File: config.mk
export PLATFORM = ihp-sg13g2
export DESIGN_NAME = retire_tracker_flat
export DESIGN_NICKNAME = d
export VERILOG_FILES = /design/src/rtl/retire_pkg.sv /design/src/rtl/retire_tracker_if.sv /design/src/rtl/retire_fifo.sv /design/src/rtl/retire_tracker.sv /design/src/flat_wrapper.sv
export SDC_FILE = /design/constraint.sdc
export NUM_CORES = 1
export LEC_CHECK = 0
export BUFFER_PORTS_ARGS = -buffer_cell sg13g2_buf_2
export CAP_MARGIN = 20
export CORE_MARGIN = 17
export CORE_UTILIZATION = 45
export CTS_BUF_LIST = sg13g2_buf_16
export DETAILED_ROUTE_END_ITERATION = 7
export HOLD_SLACK_MARGIN = 0.1
export SLEW_MARGIN = 10
export SYNTH_ARGS = -nofsm -noshare
export SYNTH_HDL_FRONTEND = slang
export SYNTH_SLANG_ARGS = --single-unit
File: constraint.sdc
create_clock -name clk -period 1.9 [get_ports clk]
set_clock_uncertainty 0.2 [all_clocks]
set_input_delay 0.285 -clock clk [delete_from_list [all_inputs] [get_ports clk]]
set_output_delay 0.285 -clock clk [all_outputs]
set_load 0.005 [all_outputs]
File: src/rtl/retire_pkg.sv
// Shared types and decode helpers for the retire tracker: record layout, opcodes, J-immediate.
// The record payload width is fixed by REC_XLEN; the tracker's XLEN parameter must match it.
package retire_pkg;

    localparam int unsigned REC_XLEN = 32;
    localparam int unsigned ORDER_W  = 64;

    localparam logic [6:0] OPC_JAL    = 7'b1101111;
    localparam logic [6:0] OPC_JALR   = 7'b1100111;
    localparam logic [6:0] OPC_BRANCH = 7'b1100011;

    typedef struct packed {
        logic [ORDER_W-1:0]  order;
        logic [REC_XLEN-1:0] pc;
        logic [REC_XLEN-1:0] next_pc;
        logic [31:0]         insn;
        logic [4:0]          rd;
        logic [REC_XLEN-1:0] wdata;
    } retire_rec_t;

    // Sign-extended J-type immediate (bit 0 always zero).
    function automatic logic [REC_XLEN-1:0] j_imm(input logic [31:0] insn);
        return {{(REC_XLEN-20){insn[31]}}, insn[19:12], insn[20], insn[30:21], 1'b0};
    endfunction

endpackage

File: src/rtl/retire_tracker_if.sv
// Retire record stream: valid/ready handshake plus record payload at the FIFO head.
interface retire_tracker_if #(
    parameter int unsigned XLEN = 32
);
    logic            retire_valid_o;
    logic            retire_ready_i;
    logic [63:0]     retire_order_o;
    logic [XLEN-1:0] retire_pc_o;
    logic [XLEN-1:0] retire_next_pc_o;
    logic [31:0]     retire_insn_o;
    logic [4:0]      retire_rd_o;
    logic [XLEN-1:0] retire_rd_wdata_o;

    modport master (
        output retire_valid_o, retire_order_o, retire_pc_o, retire_next_pc_o,
               retire_insn_o, retire_rd_o, retire_rd_wdata_o,
        input  retire_ready_i
    );

    modport slave (
        input  retire_valid_o, retire_order_o, retire_pc_o, retire_next_pc_o,
               retire_insn_o, retire_rd_o, retire_rd_wdata_o,
        output retire_ready_i
    );
endinterface

File: src/rtl/retire_fifo.sv
// DEPTH-entry FIFO of retire records; a push while full is accepted only with a same-cycle pop.
module retire_fifo
    import retire_pkg::*;
#(
    parameter int unsigned DEPTH = 4
) (
    input  logic        clk,
    input  logic        rst_n,
    input  logic        push,
    input  retire_rec_t push_data,
    input  logic        pop,
    output retire_rec_t head,
    output logic        full,
    output logic        empty
);

    localparam int unsigned AW = $clog2(DEPTH);

    retire_rec_t   mem [DEPTH];
    logic [AW-1:0] wr_ptr;
    logic [AW-1:0] rd_ptr;
    logic [AW:0]   count;
    logic          do_push;
    logic          do_pop;

    assign full    = (count == (AW+1)'(DEPTH));
    assign empty   = (count == '0);
    assign do_pop  = pop && !empty;
    assign do_push = push && (!full || do_pop);
    assign head    = mem[rd_ptr];

    always_ff @(posedge clk or negedge rst_n) begin
        if (!rst_n) begin
            for (int unsigned i = 0; i < DEPTH; i++) mem[i] <= '0;
            wr_ptr <= '0;
            rd_ptr <= '0;
            count  <= '0;
        end else begin
            if (do_push) begin
                mem[wr_ptr] <= push_data;
                wr_ptr      <= wr_ptr + AW'(1);
            end
            if (do_pop) rd_ptr <= rd_ptr + AW'(1);
            case ({do_push, do_pop})
                2'b10:   count <= count + (AW+1)'(1);
                2'b01:   count <= count - (AW+1)'(1);
                default: count <= count;
            endcase
        end
    end

endmodule

File: src/rtl/retire_tracker.sv
// Retire record generator behind WB: one-entry hold resolves next_pc, records queue in a FIFO.
// Optional RETIRE_CF_CHECK_EN adds the expected-pc tracker driving cf_error_o.
module retire_tracker
    import retire_pkg::*;
#(
    parameter int unsigned     XLEN    = 32,
    parameter int unsigned     DEPTH   = 4,
    parameter logic [XLEN-1:0] PC_INIT = 'h200
) (
    input  logic             clk,
    input  logic             rst_n,
    input  logic             wb_valid_i,
    input  logic [XLEN-1:0]  wb_pc_i,
    input  logic [31:0]      wb_insn_i,
    input  logic             wb_we_i,
    input  logic [4:0]       wb_rd_i,
    input  logic [XLEN-1:0]  wb_value_i,
    retire_tracker_if.master ret,
    output logic             overflow_o,
    output logic             cf_error_o
);

    logic               hold_valid;
    logic [XLEN-1:0]    hold_pc;
    logic [31:0]        hold_insn;
    logic [4:0]         hold_rd;
    logic [XLEN-1:0]    hold_wdata;
    logic [ORDER_W-1:0] order_q;
    logic               overflow_q;

    logic [4:0]         rd_norm;
    logic               push;
    logic               pop;
    logic               full;
    logic               empty;
    retire_rec_t        push_rec;
    retire_rec_t        head;

    assign rd_norm = (wb_we_i && (wb_rd_i != 5'd0)) ? wb_rd_i : 5'd0;
    assign push    = wb_valid_i && hold_valid;
    assign pop     = !empty && ret.retire_ready_i;

    assign push_rec = '{order:   order_q,
                        pc:      hold_pc,
                        next_pc: wb_pc_i,
                        insn:    hold_insn,
                        rd:      hold_rd,
                        wdata:   hold_wdata};

    // Hold stage waits for the successor pc; order advances even when the record is dropped.
    always_ff @(posedge clk or negedge rst_n) begin
        if (!rst_n) begin
            hold_valid <= 1'b0;
            hold_pc    <= '0;
            hold_insn  <= '0;
            hold_rd    <= '0;
            hold_wdata <= '0;
            order_q    <= '0;
            overflow_q <= 1'b0;
        end else begin
            if (wb_valid_i) begin
                hold_valid <= 1'b1;
                hold_pc    <= wb_pc_i;
                hold_insn  <= wb_insn_i;
                hold_rd    <= rd_norm;
                hold_wdata <= (rd_norm == 5'd0) ? '0 : wb_value_i;
            end
            if (push) begin
                order_q <= order_q + ORDER_W'(1);
                if (full && !pop) overflow_q <= 1'b1;
            end
        end
    end

    retire_fifo #(.DEPTH(DEPTH)) u_fifo (
        .clk       (clk),
        .rst_n     (rst_n),
        .push      (push),
        .push_data (push_rec),
        .pop       (pop),
        .head      (head),
        .full      (full),
        .empty     (empty)
    );

    assign ret.retire_valid_o    = !empty;
    assign ret.retire_order_o    = head.order;
    assign ret.retire_pc_o       = head.pc;
    assign ret.retire_next_pc_o  = head.next_pc;
    assign ret.retire_insn_o     = head.insn;
    assign ret.retire_rd_o       = head.rd;
    assign ret.retire_rd_wdata_o = head.wdata;
    assign overflow_o            = overflow_q;

`ifdef RETIRE_CF_CHECK_EN
    logic [XLEN-1:0] exp_pc;
    logic            exp_valid;
    logic            cf_error_q;

    // Branch/jalr targets are not predicted, so they leave the expectation undefined.
    always_ff @(posedge clk or negedge rst_n) begin
        if (!rst_n) begin
            exp_pc     <= PC_INIT;
            exp_valid  <= 1'b1;
            cf_error_q <= 1'b0;
        end else if (wb_valid_i) begin
            if (exp_valid && (wb_pc_i != exp_pc)) cf_error_q <= 1'b1;
            case (wb_insn_i[6:0])
                OPC_JAL: begin
                    exp_pc    <= (wb_pc_i + j_imm(wb_insn_i)) & ~XLEN'(3);
                    exp_valid <= 1'b1;
                end
                OPC_BRANCH, OPC_JALR: begin
                    exp_valid <= 1'b0;
                end
                default: begin
                    exp_pc    <= wb_pc_i + XLEN'(4);
                    exp_valid <= 1'b1;
                end
            endcase
        end
    end

    assign cf_error_o = cf_error_q;
`else
    assign cf_error_o = 1'b0;
`endif

endmodule

File: src/flat_wrapper.sv
// flat-port wrapper written by rule: the top's interface ports become plain ports
module retire_tracker_flat import retire_pkg::*;
#(
    parameter int unsigned     XLEN    = 32,
    parameter int unsigned     DEPTH   = 4,
    parameter logic [XLEN-1:0] PC_INIT = 'h200
)
  (clk, rst_n, wb_valid_i, wb_pc_i, wb_insn_i, wb_we_i, wb_rd_i, wb_value_i, overflow_o, cf_error_o, ret_retire_valid_o, ret_retire_order_o, ret_retire_pc_o, ret_retire_next_pc_o, ret_retire_insn_o, ret_retire_rd_o, ret_retire_rd_wdata_o, ret_retire_ready_i);
  retire_tracker_if #(.XLEN(XLEN)) ret_i ();
  input  logic clk;
  input  logic rst_n;
  input  logic wb_valid_i;
  input  logic [XLEN-1:0] wb_pc_i;
  input  logic [31:0] wb_insn_i;
  input  logic wb_we_i;
  input  logic [4:0] wb_rd_i;
  input  logic [XLEN-1:0] wb_value_i;
  output logic overflow_o;
  output logic cf_error_o;
  output wire logic [$bits(ret_i.retire_valid_o)-1:0] ret_retire_valid_o;
  output wire logic [$bits(ret_i.retire_order_o)-1:0] ret_retire_order_o;
  output wire logic [$bits(ret_i.retire_pc_o)-1:0] ret_retire_pc_o;
  output wire logic [$bits(ret_i.retire_next_pc_o)-1:0] ret_retire_next_pc_o;
  output wire logic [$bits(ret_i.retire_insn_o)-1:0] ret_retire_insn_o;
  output wire logic [$bits(ret_i.retire_rd_o)-1:0] ret_retire_rd_o;
  output wire logic [$bits(ret_i.retire_rd_wdata_o)-1:0] ret_retire_rd_wdata_o;
  input wire logic [$bits(ret_i.retire_ready_i)-1:0] ret_retire_ready_i;
  assign ret_retire_valid_o = ret_i.retire_valid_o;
  assign ret_retire_order_o = ret_i.retire_order_o;
  assign ret_retire_pc_o = ret_i.retire_pc_o;
  assign ret_retire_next_pc_o = ret_i.retire_next_pc_o;
  assign ret_retire_insn_o = ret_i.retire_insn_o;
  assign ret_retire_rd_o = ret_i.retire_rd_o;
  assign ret_retire_rd_wdata_o = ret_i.retire_rd_wdata_o;
  assign ret_i.retire_ready_i = ret_retire_ready_i;
  retire_tracker #(.XLEN(XLEN), .DEPTH(DEPTH), .PC_INIT(PC_INIT)) u_core (.clk(clk), .rst_n(rst_n), .wb_valid_i(wb_valid_i), .wb_pc_i(wb_pc_i), .wb_insn_i(wb_insn_i), .wb_we_i(wb_we_i), .wb_rd_i(wb_rd_i), .wb_value_i(wb_value_i), .ret(ret_i), .overflow_o(overflow_o), .cf_error_o(cf_error_o));
endmodule
==> flow_metrics.env, run 1 <==
export IMPL_ys_flop_type="dfrbpq_1"
export IMPL_synth_top_area_frac=0.613
export IMPL_place_congestion=0.536
export IMPL_fillers=7886
export IMPL_synthDistinctLibCells=33
export IMPL_fin_setup_tns_ns=0
export IMPL_rsz0062_at_grt="yes"
export IMPL_layout_commonest_cell="dfrbpq_1"
export IMPL_start_util=0.456
export IMPL_portBuffers=304
export IMPL_power_switching_mw=16.6
export IMPL_wl_um=147000
export IMPL_drt_initial_drc_count=1091
export IMPL_fmax_ghz=0.534
export IMPL_wl_metal4_um=1520
export IMPL_status="finished with violations"
export IMPL_seqPwrFrac=0.479
export IMPL_cp_required_ns=1.41
export IMPL_synth_area_leaders="dfrbpq_1 (61%), mux2_1 (18%), mux4_1 (9.8%)"
export IMPL_powerDensity_nw_per_um2=848
export IMPL_period_share=0.986
export IMPL_grt_pass1_wl_um=222000
export IMPL_avgSynthCellArea_um2=27.3
export IMPL_path_max_fanout=8
export IMPL_pin_count=306
export IMPL_grt_start_max_net_pins=17
export IMPL_die_area_um2=200000
export IMPL_wl_metal2_um=82100
export IMPL_setup_violations=0
export IMPL_p_leak_nw=5550
export IMPL_rows=108
export IMPL_clockBufferDepth=4
export IMPL_via_per_inst=6.88
export IMPL_grt_pass1_vias=28557
export IMPL_max_slew_margin=0.844
export IMPL_synth_seq_cells=962
export IMPL_cts_sinks=962
export IMPL_first_pass_iters=4
export IMPL_synth_cells=2818
export IMPL_final_cell_mix="dfrbpq_1 (960), mux2_1 (743), buf_2 (425)"
export IMPL_peakVddDrop_v=0.0117
export IMPL_routed_wl_metal3_um=63200
export IMPL_synth_area_um2=76900
export IMPL_drv_fanout=1
export IMPL_clk_latency_ns=0.41
export IMPL_antenna_found_initial=0
export IMPL_drive_gt1_frac=0.222
export IMPL_area_growth_pct=23.1
export IMPL_intPower_mw=63.7
export IMPL_clkPwrFrac=0.249
export IMPL_tightestPinTransition_ns=0.390
export IMPL_gr_total_overflow=0
export IMPL_ys_seq_area_frac=0.613
export IMPL_nets=3793
export IMPL_drt_wirelength_per_cell_um=39.8
export IMPL_drc=0
export IMPL_period_needed_ns=1.87
export IMPL_share_comb_of_total_power=0.273
export IMPL_synth_area_leader_cell="dfrbpq_1"
export IMPL_antenna_cells=0
export IMPL_critPathCaptureType="primary output"
export IMPL_clk_pin_slew_worst_paths_ns=0.02
export IMPL_grt_usage=0.0931
export IMPL_worstSetupPathType="reg2out"
export IMPL_min_path_type="reg2reg"
export IMPL_place_inst=3301
export IMPL_fp_coreArea_um2=169000
export IMPL_htreeDepth=5
export IMPL_slew_viol_final=0
export IMPL_swShare=0.207
export IMPL_die_w_um=447
export IMPL_vias=25417
export IMPL_ant_nets=0
export IMPL_final_cells=3693
export IMPL_taps=0
export IMPL_cp_arrival_ns=1.39
export IMPL_numCtsBuffers=170
export IMPL_die_height_um=447
export IMPL_hold_viol=0
export IMPL_ff_latch_area_um2=47100
export IMPL_cts_tree="done"
export IMPL_crit_path_start_kind="flop"
export IMPL_synth_nets=2924
export IMPL_ys_warn_count=1
export IMPL_place_hpwl_um=107000
export IMPL_max_cap_violations=0
export IMPL_violations="max-fanout violations"
export IMPL_root_buffer="buf_16"
export IMPL_total_power_mw=80.3
export IMPL_multiInputGateArea_um2=26000
==> cells by family (layout without fill, tap and decap cells) <==
group | count (synthesis) | count (layout) | share of synthesized area
xor+xnor | 69 | 69 | 0.0130
buf+inv | 412 | 1287 | 0.0492
compound gates | 155 | 155 | 0.0184
flops | 962 | 962 | 0.613
simple gates | 279 | 279 | 0.0337
mux | 940 | 940 | 0.273
other cells | 1 | 1 | 0.0000944
==> sequential cells by signal (all words and copies together), names as in the netlist <==
signal,flops
u_core.order_q,64
u_core.u_fifo.rd_ptr,2
u_core.u_fifo.count,3
u_core.u_fifo.mem,788
u_core.hold_valid,1
u_core.hold_pc,32
u_core.hold_rd,5
u_core.u_fifo.wr_ptr,2
u_core.hold_wdata,32
u_core.hold_insn,32
u_core.overflow_o,1
==> worst max-delay path, stage by stage (launching register included) <==
cell and delay, ns:
dfrbpq_2 0.22, buf_16 0.10, buf_2 0.10, buf_16 0.09, buf_8 0.10, mux4_1 0.26, buf_2 0.10
==> cell type report <==
cell class | instances | share of cell area
tie | 1 | 0.0000766
multi-input combinational | 1443 | 0.275
inverter | 55 | 0.00316
timing repair buffer | 1054 | 0.139
clock buffer | 178 | 0.0852
sequential | 962 | 0.498
==> path summary, 6_finish.rpt <==
kind / start / to / slack, ns / depth (start not counted)
max reg2reg: u_core.order_q[11]$_DFFE_PN0P_ / u_core.order_q[41]$_DFFE_PN0P_ / 0.16 / 9
min in group asynchronous: rst_n / u_core.u_fifo.mem[358]$_DFFE_PN0P_ / 0.55 / 3
min: u_core.u_fifo.mem[8]$_DFFE_PN0P_ / u_core.u_fifo.mem[8]$_DFFE_PN0P_ / 0.1 / 2
min reg2reg: u_core.u_fifo.mem[8]$_DFFE_PN0P_ / u_core.u_fifo.mem[8]$_DFFE_PN0P_ / 0.1 / 2
max in group asynchronous: rst_n / u_core.u_fifo.mem[508]$_DFFE_PN0P_ / 0.15 / 7
max: u_core.u_fifo.rd_ptr[0]$_DFFE_PN0P_ / ret_retire_order_o[25] / 0.03 / 6
==> power by group through the flow <==
| stage | clock (mW) | sequential, mW | combinational, mW |
|---|---|---|---|
| after floorplan | 0 | 37.6 | 13.0 |
| after global placement | 0 | 38.3 | 19.4 |
| after detailed placement | 0 | 38.7 | 19.6 |
| after CTS | 20.1 | 38.4 | 21.7 |
| after global routing | 20.8 | 38.9 | 23.4 |
| final | 20.0 | 38.4 | 21.9 |
==> metal layers <==
layer,global-route usage,vias to the layer above,share of wire
Metal2,0.235,12390,0.56
Metal1,-,12777,-
Metal4,0.000249,2,0.010
Metal5,0,-,0.000075
Metal3,0.146,248,0.43
==> per-stage QoR <==
stage	setup slack [ns]	utilization	hold slack, ns	area, µm²
3_3_place_gp	-0.0808	0.487	0.0711	82000
3_5_place_dp	-0.0973	0.487	0.0754	82100
5_1_grt	-0.157	0.562	0.113	94700
6_report	0.0268	0.562	0.0956	94700
4_1_cts	-0.0775	0.558	0.100	94100
2_1_floorplan	0.292	-	0.0623	76900
==> what timing repair did <==
action | in CTS | in global routing
setup endpoints to repair | 195 | 230
hold endpoints to repair | 319 | 1
pin swaps | 1 | 3
resized for setup | 82 | 41
hold buffers | 185 | 1
setup buffers | 11 | 18
==> Yosys cell counts, drive strengths merged, types with 2 or more instances <==
cell and instances:
nand3b 2, buf 357, o21ai 151, nand3 54, xnor2 44, and3 3
mux2 743, and2 7, a21oi 3, xor2 25, nand4 13, nand2b 4
or2 4, mux4 197, dfrbpq 962, nor4 15, nand2 137, nor2 12
nor2b 3, nor3 18, and4 6, inv 55
Note: power is estimated with default switching activity, not from simulation.
==> run 2: changes to the inputs <==
clock period = 2.1 ns   (was 1.9 ns; I/O delays follow)
==> run 2 against run 1 <==
Net effect:
- the run still ends with max-fanout violations unresolved
- sequential share of layout area grew 1.4 points
- first-iteration DRC count grew 12%
- worst setup slack gained 0.14 ns
- critical path type unchanged
- largest cell class unchanged
- highest routed layer is now Metal4
==> flow_metrics.env, run 2 (synthesis results as in run 1) <==
export IMPL_antenna_found_initial=0
export IMPL_max_cap_violations=0
export IMPL_drt_initial_drc_count=1217
export IMPL_drc=0
export IMPL_taps=0
export IMPL_root_buffer="buf_16"
export IMPL_wl_um=145000
export IMPL_die_w_um=447
export IMPL_tightestPinTransition_ns=0.357
export IMPL_min_path_type="reg2reg"
export IMPL_path_max_fanout=8
export IMPL_clockBufferDepth=4
export IMPL_portBuffers=304
export IMPL_period_needed_ns=1.94
export IMPL_place_congestion=0.533
export IMPL_hold_viol=0
export IMPL_grt_start_max_net_pins=17
export IMPL_reg2reg_depth=7
export IMPL_drive_gt1_frac=0.193
export IMPL_place_hpwl_um=108000
export IMPL_fp_coreArea_um2=169000
export IMPL_clk_latency_ns=0.40
export IMPL_numCtsBuffers=170
export IMPL_antenna_cells=0
export IMPL_rsz0062_at_grt="yes"
export IMPL_cp_cell_sequence="buf_8 > buf_8 > buf_2 > mux4_1 > buf_2"
export IMPL_first_pass_iters=5
export IMPL_cts_sinks=962
export IMPL_critPathLaunch="u_core.u_fifo.rd_ptr[0]$_DFFE_PN0P_"
export IMPL_htreeDepth=5
export IMPL_drv_fanout=1
export IMPL_vias=25005
export IMPL_layout_setup_ws_ns=0.163
export IMPL_setup_violations=0
export IMPL_fillers=8105
export IMPL_p_leak_nw=5630
export IMPL_largest_register_ffs=788
export IMPL_gr_total_overflow=0
export IMPL_start_util=0.456
export IMPL_ant_nets=0
export IMPL_crit_path_max_incr_delay_ns=0.31
export IMPL_die_height_um=447
export IMPL_area_growth_pct=19.8
export IMPL_grt_usage=0.0922
export IMPL_worstSetupPathType="reg2out"
export IMPL_pin_count=306
export IMPL_layout_commonest_cell="dfrbpq_1"
export IMPL_nets=3736
export IMPL_final_cell_mix="dfrbpq_1 (960), mux2_1 (743), buf_2 (409)"
export IMPL_status="finished with violations"
export IMPL_stdcell_area_um2=92200
export IMPL_max_slew_margin=0.857
export IMPL_cts_tree="done"
export IMPL_grt_pass1_vias=28103
export IMPL_drt_wirelength_per_cell_um=40.0
export IMPL_critPathCaptureType="primary output"
export IMPL_peakVddDrop_v=0.0153
export IMPL_grt_pass1_wl_um=220000
export IMPL_violations="max-fanout violations"
export IMPL_cp_required_ns=1.58
export IMPL_via_per_inst=6.88
export IMPL_worst_hold_slack_ns=0.0960
export IMPL_die_area_um2=200000
export IMPL_powerDensity_nw_per_um2=770
export IMPL_cp_arrival_ns=1.42
export IMPL_period_share=0.922
export IMPL_pre_cts_ws_ns=0.0951
export IMPL_hp_start="u_core.u_fifo.mem[226]$_DFFE_PN0P_"
export IMPL_min_path_cells=2
export IMPL_regToRegStartpoint="u_core.order_q[4]$_DFFE_PN0P_"
export IMPL_slew_viol_final=0
export IMPL_post_dp_cell_area_um2=80700
export IMPL_clk_pin_slew_worst_paths_ns=0.02
export IMPL_crit_path_start_kind="flop"
export IMPL_top_register="u_core.u_fifo.mem"
export IMPL_rows=108
export IMPL_fmax_ghz=0.516
export IMPL_cp_slowest_cell="mux4_1"
export IMPL_top_regs="u_core.u_fifo.mem (788), u_core.order_q (64)"
## run 2: metal layers
layer   global-route usage  vias up  routed length, µm
Metal5                   0        -                  0
Metal4            0.000228        0               1320
Metal3               0.145      219              63300
Metal2               0.232    12123              80800
Metal1                   -    12663                  -
## run 2: report_power, final
part / switching [mW] / internal [mW]
registers: 2.16 / 32.7
clock network: 5.72 / 12.3
logic: 6.80 / 11.3
total: 14.7 / 56.3
## run 2: path summary, 6_finish.rpt
kind	to	slack [ns]
setup / recovery	ret_retire_rd_o[4]	0.16
hold / removal	u_core.u_fifo.mem[226]$_DFFE_PN0P_	0.1
hold reg to reg	u_core.u_fifo.mem[226]$_DFFE_PN0P_	0.1
min in group asynchronous	u_core.u_fifo.mem[643]$_DFFE_PN0P_	0.33
setup reg to reg	u_core.order_q[61]$_DFFE_PN0P_	0.23
max in group asynchronous	u_core.order_q[11]$_DFFE_PN0P_	0.55
## run 2: metrics by stage
stage,std cells,util,total power [mW],setup TNS [ns]
floorplan,2818,-,45.8,0
global placement,3268,0.479,51.7,0
detailed placement,3268,0.479,52.1,0
CTS,3634,0.546,71.2,-0.0250
global route,3636,0.547,73.5,-0.0374
finish,3636,0.547,71.0,0
## run 2: critical path, delay by kind of cell, from the launching register on
kind                   cells  cell delay, ns
buffers and inverters      4            0.48
DFF                        1            0.22
muxes                      1            0.31
## run 2: cell type report
cell class              instances  area [µm²]  share of cell area
clock buffers                 178        8070              0.0876
multi-input cells            1443       26000               0.282
inverters                      55         299             0.00325
flip-flops and latches        962       47100               0.511
tie cells                       1        7.26           0.0000787
repair buffers                997       10700               0.116
## run 2: what timing repair did
action,in CTS,in global routing
setup buffers,0,2
gates resized for setup,44,30
endpoints found under the hold margin,333,0
hold buffers,188,0
pin swaps,0,1
setup endpoints to repair,163,92
